===== src/rtl/regfile_write_buffer_pkg.sv =====
// regfile_write_buffer_pkg: shared constants and pointer-width helper for the write buffer
package regfile_write_buffer_pkg;
  localparam int default_depth = 4;
  function automatic int ptr_w(input int d);
    return $clog2(d);
  endfunction
endpackage


===== src/rtl/regfile_write_buffer_match.sv =====
// regfile_write_buffer_match: youngest-match search over the buffered (index, data) entries
module regfile_write_buffer_match
  import regfile_write_buffer_pkg::*;
#(
  parameter int width = 1,
  parameter int n     = 1,
  parameter int depth = default_depth
) (
  input  logic [depth-1:0]       valid,
  input  logic [depth*n-1:0]     idx,
  input  logic [depth*width-1:0] data,
  input  logic [ptr_w(depth)-1:0] head,
  input  logic [n-1:0]           probe,
  output logic                   hit,
  output logic [width-1:0]       hit_data
);
  localparam int pw = ptr_w(depth);
  logic [pw-1:0] s;
  // walk entries oldest to youngest from the head so the last match wins
  always_comb begin
    hit = 1'b0;
    hit_data = '0;
    s = '0;
    for (int k = 0; k < depth; k++) begin
      s = head + pw'(k);
      if (valid[s] && idx[int'(s)*n +: n] == probe) begin
        hit = 1'b1;
        hit_data = data[int'(s)*width +: width];
      end
    end
  end
endmodule


===== src/rtl/regfile_write_buffer.sv =====
// regfile_write_buffer: FIFO of pending register-file writes with read forwarding
module regfile_write_buffer
  import regfile_write_buffer_pkg::*;
#(
  parameter int width = 1,
  parameter int n     = 1,
  parameter int depth = default_depth
) (
  input  logic                  clk,
  input  logic                  rst,
  input  logic                  enq_valid,
  output logic                  enq_ready,
  input  logic [n-1:0]          enq_index,
  input  logic [width-1:0]      enq_data,
  input  logic                  drain_en,
  output logic                  wr_en,
  output logic [n-1:0]          wr_index,
  output logic [width-1:0]      wr_data,
  input  logic [n-1:0]          lookup_index,
  output logic                  lookup_hit,
  output logic [width-1:0]      lookup_data,
  output logic [ptr_w(depth):0] count
);
  localparam int pw = ptr_w(depth);
  localparam int cw = pw + 1;
  localparam logic [cw-1:0] full = cw'(depth);
  logic [cw-1:0] count_q, count_d;
  logic [pw-1:0] head_q, head_d, tail_q, tail_d;
  logic [depth-1:0] vld_q, vld_d;
  logic [depth*n-1:0] idx_q, idx_d;
  logic [depth*width-1:0] data_q, data_d;
  logic push, pop;
  assign enq_ready = count_q < full;
  assign wr_en = (count_q != '0) && drain_en;
  assign push = enq_valid && enq_ready;
  assign pop = wr_en;
  assign wr_index = idx_q[int'(head_q)*n +: n];
  assign wr_data = data_q[int'(head_q)*width +: width];
  assign count = count_q;
  // next-state: pop at head, append at tail, occupancy tracks the difference
  always_comb begin
    count_d = count_q + cw'(push) - cw'(pop);
    head_d = pop ? head_q + pw'(1) : head_q;
    tail_d = push ? tail_q + pw'(1) : tail_q;
    vld_d = vld_q;
    idx_d = idx_q;
    data_d = data_q;
    if (pop) vld_d[head_q] = 1'b0;
    if (push) begin
      vld_d[tail_q] = 1'b1;
      idx_d[int'(tail_q)*n +: n] = enq_index;
      data_d[int'(tail_q)*width +: width] = enq_data;
    end
  end
  // control state is reset; reset drops every pending write
  always_ff @(posedge clk) begin
    if (rst) begin
      count_q <= '0;
      head_q <= '0;
      tail_q <= '0;
      vld_q <= '0;
    end else begin
      count_q <= count_d;
      head_q <= head_d;
      tail_q <= tail_d;
      vld_q <= vld_d;
    end
  end
  // entry payload needs no reset since the valid bits gate every use
  always_ff @(posedge clk) begin
    idx_q <= idx_d;
    data_q <= data_d;
  end
  regfile_write_buffer_match #(.width(width), .n(n), .depth(depth)) u_match (
    .valid    (vld_q),
    .idx      (idx_q),
    .data     (data_q),
    .head     (head_q),
    .probe    (lookup_index),
    .hit      (lookup_hit),
    .hit_data (lookup_data)
  );
endmodule


===== config.mk =====
export PLATFORM = asap7
export DESIGN_NAME = regfile_write_buffer
export DESIGN_NICKNAME = d
export VERILOG_FILES = /design/src/rtl/regfile_write_buffer_pkg.sv /design/src/rtl/regfile_write_buffer_match.sv /design/src/rtl/regfile_write_buffer.sv
export SDC_FILE = /design/constraint.sdc
export NUM_CORES = 1
export LEC_CHECK = 0
export BUFFER_PORTS_ARGS = -buffer_cell BUFx2_ASAP7_75t_R
export CORE_ASPECT_RATIO = 0.8
export CORE_MARGIN = 1.2
export CORE_UTILIZATION = 30
export CORNER = BC
export DETAILED_ROUTE_END_ITERATION = 10
export GPL_TIMING_DRIVEN = 0
export SLEW_MARGIN = 40
export SYNTH_ARGS = -nofsm -noshare
export SYNTH_HDL_FRONTEND = slang
export SYNTH_SLANG_ARGS = --single-unit
export TNS_END_PERCENT = 5

===== constraint.sdc =====
# times in ps, capacitances in fF
create_clock -name clk -period 200 [get_ports clk]
set_clock_uncertainty 15 [all_clocks]
set_input_delay 20 -clock clk [delete_from_list [all_inputs] [get_ports clk]]
set_output_delay 20 -clock clk [all_outputs]
set_load 1 [all_outputs]

==> impl_metrics.ini, run 1 <==
[run_status]
status = complete, but fails checks
violations = setup timing

[place]
port_buffers = 13
dp_slack_ps = -35.8
dp_hpwl_um = 305
gp_congestion = 0.526

[clock_tree]
htree_levels = 1
clock_latency_ps = 34
clock_path_buffers = 2
cts_tree = done
path_clk_slew_ps = 26
post-cts-setup-buffers = 0
clkSinkCount = 19
numCtsBuffers = 3
cts_root_buf = BUFx2

[synthesis]
synth-xor-area-share = 0.0305
async_flop_share = 0
synth_area_um2 = 21.0
syn-num-nets = 174
ys_seq_elements = 19
syn_inst = 166
synth_compound_area_frac = 0.358
synth-simple-area-share = 0.241
yosysTopAreaCellShare = 0.263
ys_warn_count = 1
synth_top_area_cell = DFFHQNx1
yosysSeqAreaShare = 0.263
yosys-top-cells-area = DFFHQNx1, OA211x2, OA21x2
synth_comb_area_leader = compound AO/OA/AOI/OAI gates
yosysUniqueCellTypes = 37
synth_fa_ha_area_frac = 0.0159
postSynthAreaPerCell_um2 = 0.127
synth_flop_cell = DFFHQNx1

[drt]
wl_per_cell_um = 1.56
wl_m2_um = 187
drt-pass1-iter-count = 4
route.detailed.drc = 0
route.m4.wl_um = 33
vias = 1506
drt_wl_total_um = 380
wl_m3_um = 152
vias_per_cell = 6.17
drt.antenna.violating_nets = 0
drt_iter0_markers = 36

[global_routing]
track_usage = 0.0419
grt_max_degree = 12
grt_overflow = 0
grt_pass1_vias = 1455
grt_pass1_wl_um = 654

[sta]
setup_tns_ps = -169
setup_ws_ps = -74.0
final.min_clock_period_ps = 274
worstMarginPinSlew_ps = 45.6
grt_setup_unrepaired = true
slew_viol_final = 0
finalSetupViolations = 5
fmax_mhz = 3650
period_share = 1.37
slew_headroom = 0.857
final-hold-violation-count = 0

[die]
die_area_um2 = 116
die_w_um = 11.8
coreArea_um2 = 67.7
start_util = 0.311
placement_rows = 27
die_h_um = 9.89
io_pins = 16

[pwr]
internal_power_mw = 0.650
power.density_mw_per_mm2 = 42100
ir_worst_vdd_uv = 6790
p_leak_nw = 15.9
power_frac_seq = 0.280
swShare = 0.379
power_frac_comb = 0.624
power_frac_clock = 0.096
switchingPower_mw = 0.396

[setup_path]
critPathMaxFanout = 9
cp_slowest_cell = DFFHQNx1
ff2ff_path_depth = 5
slowest_delay_ps = 42
reg2reg_from = count[2]$_SDFF_PP0_
start_kind = flop
ff2ff_setup_slack_ps = -2
end_kind = output pin
worst_ep_required_time_ps = 165
worstPathCellList = BUFx6f, BUFx12f, NAND2x2, OA211x2, AO221x1, OA33x2, AO21x1, AO22x2, BUFx3
worstSetupPathType = reg -> out
r2r_end = count[1]$_SDFF_PP0_
worstPathArrival_ps = 239

[final_layout]
drive_gt1_frac = 0.474
antenna_cells = 0
multi_input_area_um2 = 13.7
fin_nets = 199
seq_area_um2 = 5.57
fillers = 359
area_delta_synth_final_pct = 18.2

[min_path]
min_path_cells = 4
hold_start = rst
min_path_type = in -> reg
hold_path_end = vld_q[3]$_SDFF_PP0_

[job]
maxCapViolCount = 0
==> cell usage in the layout (no fill, tap or decap), types with 2 or more instances in the layout <==
cell type  netlist  routed
OR4x1            2       2
AND3x1           6       5
AOI211x1         5       5
AND2x2          12      12
OR3x1            4       4
NOR2x1          12      11
OAI21x1          2       2
INVx1           16      16
NOR3x1           2       2
AOI21x1          5       5
BUFx6f           3       4
AO21x1          11      11
BUFx3            2       3
XNOR2x2          2       2
NAND2x1         11      11
AO211x2          4       4
DFFHQNx1        19      17
OA211x2         11      11
BUFx2            3      23
AND4x1           2       2
DFFHQNx2         0       2
OA21x2          11      11
AO221x1          3       3
OR2x2            3       3
XOR2x2           2       2
==> stage by stage <==
| stage | power, mW | hold WS [ps] | area, um^2 | util | std cells |
|---|---|---|---|---|---|
| floorplan | 0.830 | 8.58 | 21.0 | - | 166 |
| finish | 1.05 | 5.73 | 24.9 | 0.367 | 244 |
| CTS | 1.04 | 5.23 | 24.7 | 0.365 | 244 |
| detailed placement | 0.924 | 21.4 | 23.6 | 0.348 | 233 |
| global placement | 0.924 | 21.1 | 23.6 | 0.348 | 233 |
| global route | 1.09 | 5.34 | 24.9 | 0.367 | 244 |
==> sequential cells by signal (all words and copies together), names as in the netlist <==
register / count
vld_q: 4
data_q: 4
head_q: 2
idx_q: 4
count: 3
tail_q: 2
==> what timing repair did <==
| item | in CTS | in global routing |
|---|---|---|
| hold buffers | 6 | 0 |
| pin swaps | 2 | 1 |
| endpoints found under the hold margin | 13 | 0 |
| setup endpoints to repair | 6 | 6 |
| resized for setup | 8 | 2 |
| gates cloned | 1 | 0 |
==> kinds of logic (layout without fill, tap and decap cells) <==
group,count (synthesis),after routing
AO/OA/AOI/OAI,59,59
AND/OR/NAND/NOR,55,55
buffers and inverters,27,51
flip-flops,19,19
XOR/XNOR,4,4
adder cells (fa/ha/maj),2,2
==> worst max path at each step <==
stage / startpoint / end / slack [ps] / cells after the start
after floorplan: head_q[0]$_SDFFE_PP0P_ / lookup_data / -16 / 8
after global routing: head_q[0]$_SDFFE_PP0P_ / lookup_data / -83 / 8
after global placement: head_q[0]$_SDFFE_PP0P_ / lookup_data / -35 / 9
after CTS: head_q[0]$_SDFFE_PP0P_ / lookup_data / -75 / 9
final: head_q[0]$_SDFFE_PP0P_ / lookup_data / -74 / 9
after detailed placement: head_q[0]$_SDFFE_PP0P_ / lookup_data / -36 / 9
==> Yosys cell counts (3+ instances only) <==
cell type and n:
DFFHQNx1 19, INVx1 16, AND2x2 12, NOR2x1 12, AO21x1 11, NAND2x1 11
OA211x2 11, OA21x2 11, AND3x1 6, AOI211x1 5, AOI21x1 5, AO211x2 4
OR3x1 4, AO221x1 3, BUFx2 3, BUFx6f 3, OR2x2 3
==> metal layers <==
| layer | global-route usage | part of all wire | vias to the layer above |
|---|---|---|---|
| M2 | 0.109 | 0.49 | 795 |
| M6 | 0 | 0 | 0 |
| M1 | - | - | 632 |
| M5 | 0.0111 | 0.018 | 0 |
| M7 | 0 | 0 | - |
| M3 | 0.0717 | 0.40 | 72 |
| M4 | 0.0131 | 0.087 | 7 |
==> worst max-delay path: cells and delay by family (launching register included) <==
family,cells,cell delay (ps)
AOI/OAI and AO/OA,5,111
buffers and inverters,3,44
DFF,1,42
and+or+nand+nor,1,6
==> power by group through the flow <==
stage | sequential (mW) | combinational [mW] | clock (mW)
after detailed placement | 0.296 | 0.628 | 0
after CTS | 0.291 | 0.651 | 0.102
after global routing | 0.298 | 0.688 | 0.106
after global placement | 0.297 | 0.627 | 0
final | 0.293 | 0.652 | 0.101
after floorplan | 0.290 | 0.541 | 0
==> layout make-up <==
cell class	instances	area share
multi-input combinational	120	0.553
timing repair buffer	20	0.0610
buffer	9	0.0463
inverter	18	0.0340
clock buffer	4	0.0182
tap	54	0.0633
sequential	19	0.224
Power figures use the tool's default switching activity.
==> run 2, diff against run 1 <==
--- a/config.mk
+++ b/config.mk
@@ -5,6 +5,7 @@
 export SDC_FILE = /design/constraint.sdc
 export NUM_CORES = 1
 export LEC_CHECK = 0
+export ABC_AREA = 1
 export BUFFER_PORTS_ARGS = -buffer_cell BUFx2_ASAP7_75t_R
 export CORE_ASPECT_RATIO = 0.8
 export CORE_MARGIN = 1.2
@@ -15,5 +16,7 @@
 export SLEW_MARGIN = 40
 export SYNTH_ARGS = -nofsm -noshare
 export SYNTH_HDL_FRONTEND = slang
+export SYNTH_HIERARCHICAL = 1
+export SYNTH_MINIMUM_KEEP_SIZE = 0
 export SYNTH_SLANG_ARGS = --single-unit
 export TNS_END_PERCENT = 5
==> impl_metrics.ini, run 2 <==
[setup_path]
worstPathCellList = BUFx6f, INVx6, BUFx12f, XOR2x1, BUFx6f, NOR2x2, OAI21x1, AOI21x1, OR4x2, BUFx3
worstSetupPathType = reg -> out
cp_slowest_cell = DFFHQNx1
worst_ep_required_time_ps = 165
critPathMaxFanout = 6
r2r_end = count[1]$_SDFF_PP0_
slowest_delay_ps = 41
end_kind = output pin
critPathLaunch = head_q[0]$_SDFFE_PP0P_
cp.buffers_inverters = 5
ff2ff_path_depth = 7
start_kind = flop
path_depth = 10
ff2ff_setup_slack_ps = 1
cp_top_family = buffers and inverters
worstPathArrival_ps = 237
crit_top_cell = BUFx6f
critical_path.endpoint = lookup_hit
reg2reg_from = count[2]$_SDFF_PP0_

[clock_tree]
htree_levels = 1
clock_path_buffers = 2
numCtsBuffers = 3
clkSinkCount = 19
clock_latency_ps = 34
cts_root_buf = BUFx2
cts_tree = done
path_clk_slew_ps = 24

[sta]
worstMarginPinSlew_ps = 45.5
period_share = 1.36
hold-worst-slack_ps = 1.94
setup_ws_ps = -71.7
final.min_clock_period_ps = 272
slew_headroom = 0.858
fmax_mhz = 3680
grt_setup_unrepaired = true
final-hold-violation-count = 0
finalSetupViolations = 4
slew_viol_final = 0

[final_layout]
drive_gt1_frac = 0.361
top_regs = data_q x4, idx_q x4, vld_q x4
fillers = 411
antenna_cells = 0
final_cell_area_um2 = 31.3
multi_input_area_um2 = 17.6
layout_common_cells = INVx1, NOR2x1, NAND2x1, BUFx2, AOI21x1
fin_nets = 275
seq_area_um2 = 5.58
fin_cells = 324
area_delta_synth_final_pct = 23.1

[global_routing]
grt_overflow = 0
grt_pass1_wl_um = 798
use_m3 = 0.0787
busiest_layer = M2
track_usage = 0.0445
grt_max_degree = 11
grt_pass1_vias = 1768
grt_util_m4 = 0.0136
use_m2 = 0.117

[synthesis]
yosys-top-cells-area = DFFHQNx1, NAND2x1, NOR2x1
ys_warn_count = 33
yosysMostFrequentCell = NAND2x1
syn-num-nets = 236
async_flop_share = 0
synth_flop_cell = DFFHQNx1
synth_area_um2 = 25.4
postSynthAreaPerCell_um2 = 0.111
syn_inst = 228
yosysTopAreaCellShare = 0.218
ys_seq_elements = 19
yosysUniqueCellTypes = 28
synth_top_area_cell = DFFHQNx1
yosys-top-cells-count = NAND2x1, NOR2x1, INVx1
yosysSeqAreaShare = 0.218

[die]
placement_rows = 29
start_util = 0.318
coreArea_um2 = 79.9
die_area_um2 = 135
io_pins = 16
die_w_um = 12.7
die_h_um = 10.6

[pwr]
power.density_mw_per_mm2 = 43600
power.total_mw = 1.36
p_leak_nw = 20.6
ir_worst_vdd_uv = 8740

[place]
dp_hpwl_um = 376
placed_area_um2 = 28.4
gp_congestion = 0.558
port_buffers = 13
dp_cells = 299

[drt]
wl_per_cell_um = 1.44
drt_iter0_markers = 21
route.detailed.drc = 0
drt.antenna.violating_nets = 0
drt-pass1-iter-count = 2
drt_wl_total_um = 466
vias_per_cell = 5.82
vias = 1887

[run_status]
status = complete, but fails checks
violations = setup timing

[min_path]
min_path_type = in -> reg

[job]
maxCapViolCount = 0
-- run 2: cell types whose count changed after synthesis, moves of 11 or more --
| cell | change |
|---|---|
| OAI21x1 | +16 |
| INVx1 | +12 |
| NAND2x1 | +21 |
| OA211x2 | -11 |
| NOR2x1 | +19 |
| AOI21x1 | +16 |
-- run 2: layout make-up --
| type | instances | share of cell area |
|---|---|---|
| multi-input combinational | 165 | 0.564 |
| sequential | 19 | 0.179 |
| timing repair buffer | 34 | 0.0932 |
| inverter | 35 | 0.0559 |
| tap | 58 | 0.0541 |
| buffer | 9 | 0.0448 |
| clock buffer | 4 | 0.00932 |
-- run 2: how the worst min path moves through the flow --
| stage | slack (ps) | cells past startpoint | startpoint | to |
|---|---|---|---|---|
| final | 2 | 4 | enq_valid | tail_q[0]$_SDFFE_PP0P_ |
| after global routing | 2 | 4 | enq_valid | tail_q[0]$_SDFFE_PP0P_ |
| after CTS | 2 | 4 | enq_valid | tail_q[0]$_SDFFE_PP0P_ |
| after detailed placement | 20 | 2 | rst | count[0]$_SDFF_PP0_ |
| after global placement | 21 | 2 | rst | count[0]$_SDFF_PP0_ |
| after floorplan | 9 | 1 | enq_data | data_q[2]$_DFFE_PP_ |
-- run 2: metrics by stage --
stage | setup TNS [ps] | worst slack, ps | util
CTS | -162 | -69.1 | 0.386
floorplan | -33.3 | -17.3 | -
finish | -165 | -71.7 | 0.391
detailed placement | -94.0 | -43.7 | 0.355
global placement | -91.9 | -43.0 | 0.355
global route | -199 | -78.8 | 0.391
-- run 2: cell families (layout without fill, tap and decap cells) --
| group | after synthesis | after routing | synth area share |
|---|---|---|---|
| buffers and inverters | 44 | 82 | 0.108 |
| flip-flops | 19 | 19 | 0.218 |
| adder cells (fa/ha/maj) | 1 | 1 | 0.00803 |
| XOR/XNOR | 2 | 2 | 0.0132 |
| AO/OA/AOI/OAI | 69 | 69 | 0.293 |
| AND/OR/NAND/NOR | 93 | 93 | 0.359 |
-- run 2: worst min-delay path, delay by kind of cell --
kind	cells	cell delay [ps]
buf+inv	1	11
simple gates	3	32
-- run 2: per-layer routing --
metal / up-vias / routed length (um) / share of wire
M7: - / 0 / 0
M6: 0 / 0 / 0
M5: 0 / 8 / 0.017
M4: 9 / 20 / 0.043
M3: 40 / 199 / 0.43
M2: 1040 / 238 / 0.51
M1: 798 / - / -
-- run 2: timing repair --
item | in CTS | in global routing
gates cloned | 1 | 0
pin swaps | 9 | 5
setup endpoints to repair | 6 | 7
setup buffers | 10 | 1
gates resized for setup | 11 | 6
hold buffers | 9 | 0
endpoints found under the hold margin | 11 | 0
-- run 2: power breakdown --
group,switching [mW],leakage (nW),internal [mW]
registers,0.0449,3.15,0.235
clock network,0.0447,0.174,0.0268
logic,0.556,17.2,0.455
total,0.645,20.6,0.717
==> run 3, diff against run 2 <==
--- a/config.mk
+++ b/config.mk
@@ -8,7 +8,7 @@
 export ABC_AREA = 1
 export BUFFER_PORTS_ARGS = -buffer_cell BUFx2_ASAP7_75t_R
 export CORE_ASPECT_RATIO = 0.8
-export CORE_MARGIN = 1.2
+export CORE_MARGIN = 3
 export CORE_UTILIZATION = 30
 export CORNER = BC
 export DETAILED_ROUTE_END_ITERATION = 10
==> impl_metrics.ini, run 3 (synthesis gave the netlist of run 2 again) <==
[run_status]
status = complete, but fails checks
violations = setup timing

[drt]
vias = 1896
drt-pass1-iter-count = 4
drt_iter0_markers = 54
drt.antenna.violating_nets = 0
route.detailed.drc = 0
drt_wl_total_um = 508
wl_per_cell_um = 1.56
vias_per_cell = 5.82

[min_path]
hold_path_end = count[0]$_SDFF_PP0_
hold_start = drain_en
min_path_cells = 4
min_path_type = in -> reg

[pwr]
switchingPower_mw = 0.650
p_leak_nw = 20.6
power_frac_clock = 0.052
swShare = 0.474
power_frac_comb = 0.744
power.density_mw_per_mm2 = 43700
internal_power_mw = 0.721
power_frac_seq = 0.204
ir_worst_vdd_uv = 8080
power.total_mw = 1.37

[setup_path]
cp_slowest_cell = DFFHQNx1
ff2ff_path_depth = 7
ff2ff_setup_slack_ps = 1
r2r_end = count[1]$_SDFF_PP0_
cp_top_family = buffers and inverters
critPathMaxFanout = 8
worst_ep_required_time_ps = 165
worstPathArrival_ps = 235
slowest_delay_ps = 40
reg2reg_from = count[2]$_SDFF_PP0_
worstSetupPathType = reg -> out
crit_top_cell = BUFx6f
cp.buffers_inverters = 5
start_kind = flop
worstPathCellList = BUFx6f, INVx6, BUFx12f, XOR2x1, BUFx6f, NOR2x2, OAI21x1, AOI21x1, OR4x2, BUFx3
end_kind = output pin

[final_layout]
top_regs = data_q x4, idx_q x4, vld_q x4
final_common_cell = NAND2x1
drive_gt1_frac = 0.362
antenna_cells = 0
fin_nets = 277
area_delta_synth_final_pct = 23.4
layout_common_cells = NAND2x1, INVx1, NOR2x1, BUFx2, AOI21x1
final_cell_area_um2 = 31.3

[sta]
final.min_clock_period_ps = 270
fmax_mhz = 3700
final-hold-violation-count = 0
slew_headroom = 0.845
setup_ws_ps = -70.2
period_share = 1.35
finalSetupViolations = 4
worstMarginPinSlew_ps = 49.5
slew_viol_final = 0
grt_setup_unrepaired = true

[die]
die_h_um = 14.2
start_util = 0.316
placement_rows = 29
die_w_um = 16.3
coreArea_um2 = 80.3
die_area_um2 = 232
io_pins = 16

[place]
gp_congestion = 0.539
port_buffers = 13
placed_area_um2 = 28.4
dp_hpwl_um = 413

[clock_tree]
numCtsBuffers = 3
cts_tree = done
cts_root_buf = BUFx2
path_clk_slew_ps = 24
htree_levels = 1
clock_latency_ps = 34
clock_path_buffers = 2
clkSinkCount = 19

[global_routing]
grt_pass1_wl_um = 825
track_usage = 0.0270
grt_overflow = 0
grt_pass1_vias = 1723
grt_max_degree = 11

[job]
maxCapViolCount = 0
==> run 3: power by group through the flow <==
stage	registers, mW	logic (mW)	clock network [mW]
after floorplan	0.283	0.795	0
after global placement	0.286	0.910	0
after detailed placement	0.286	0.915	0
after CTS	0.280	1.00	0.0732
after global routing	0.284	1.07	0.0784
final	0.280	1.02	0.0715
==> run 3: per-stage QoR <==
step                utilization  setup TNS [ps]  setup slack (ps)  instances  hold WS, ps
detailed placement        0.353           -93.4             -43.1        299         21.0
finish                    0.390            -163             -70.2        326        0.805
global placement          0.353           -90.2             -43.2        299         20.7
global route              0.390            -206             -79.8        326      0.00473
floorplan                     -           -33.3             -17.3        228         8.58
CTS                       0.385            -161             -68.8        325       0.0560
==> run 3: how the worst max path moves through the flow <==
stage                     depth (start not counted)          to                    from  slack, ps
after floorplan                                   8  lookup_hit  head_q[1]$_SDFFE_PP0P_        -17
after CTS                                        11  lookup_hit  head_q[0]$_SDFFE_PP0P_        -69
after global routing                             10  lookup_hit  head_q[0]$_SDFFE_PP0P_        -80
after global placement                           11  lookup_hit  head_q[0]$_SDFFE_PP0P_        -43
final                                            10  lookup_hit  head_q[0]$_SDFFE_PP0P_        -70
after detailed placement                         11  lookup_hit  head_q[0]$_SDFFE_PP0P_        -43
==> run 3: worst register-to-register path, stage by stage (launching register included) <==
cell	delay (ps)
DFFHQNx1	44
BUFx6f	18
NAND2x2	8
OAI21x1	25
NOR2x1	17
OA21x2	21
FAx1	35
NOR2x1	11
==> run 3: metal layers <==
layer / track usage / routed length (um)
M5: 0.00422 / 4
M6: 0 / 0
M4: 0.0106 / 39
M7: 0 / 0
M2: 0.0722 / 244
M3: 0.0442 / 219
==> run 3: final cells by class <==
class / instances / area (um^2)
buffer: 9 / 1.40
clock buffer: 4 / 0.292
fill: 418 / 49.0
inverter: 35 / 1.75
multi-input combinational: 165 / 17.6
sequential: 19 / 5.57
tap: 58 / 1.69
timing repair buffer: 36 / 3.05
==> run 3: repair_timing <==
action / 4_1_cts / 5_1_grt
hold endpoints to repair: 12 / 0
pin swaps: 8 / 8
setup endpoints to repair: 6 / 7
setup buffers: 13 / 0
gates resized for setup: 10 / 8
cloned: 1 / 1
hold buffers: 8 / 0
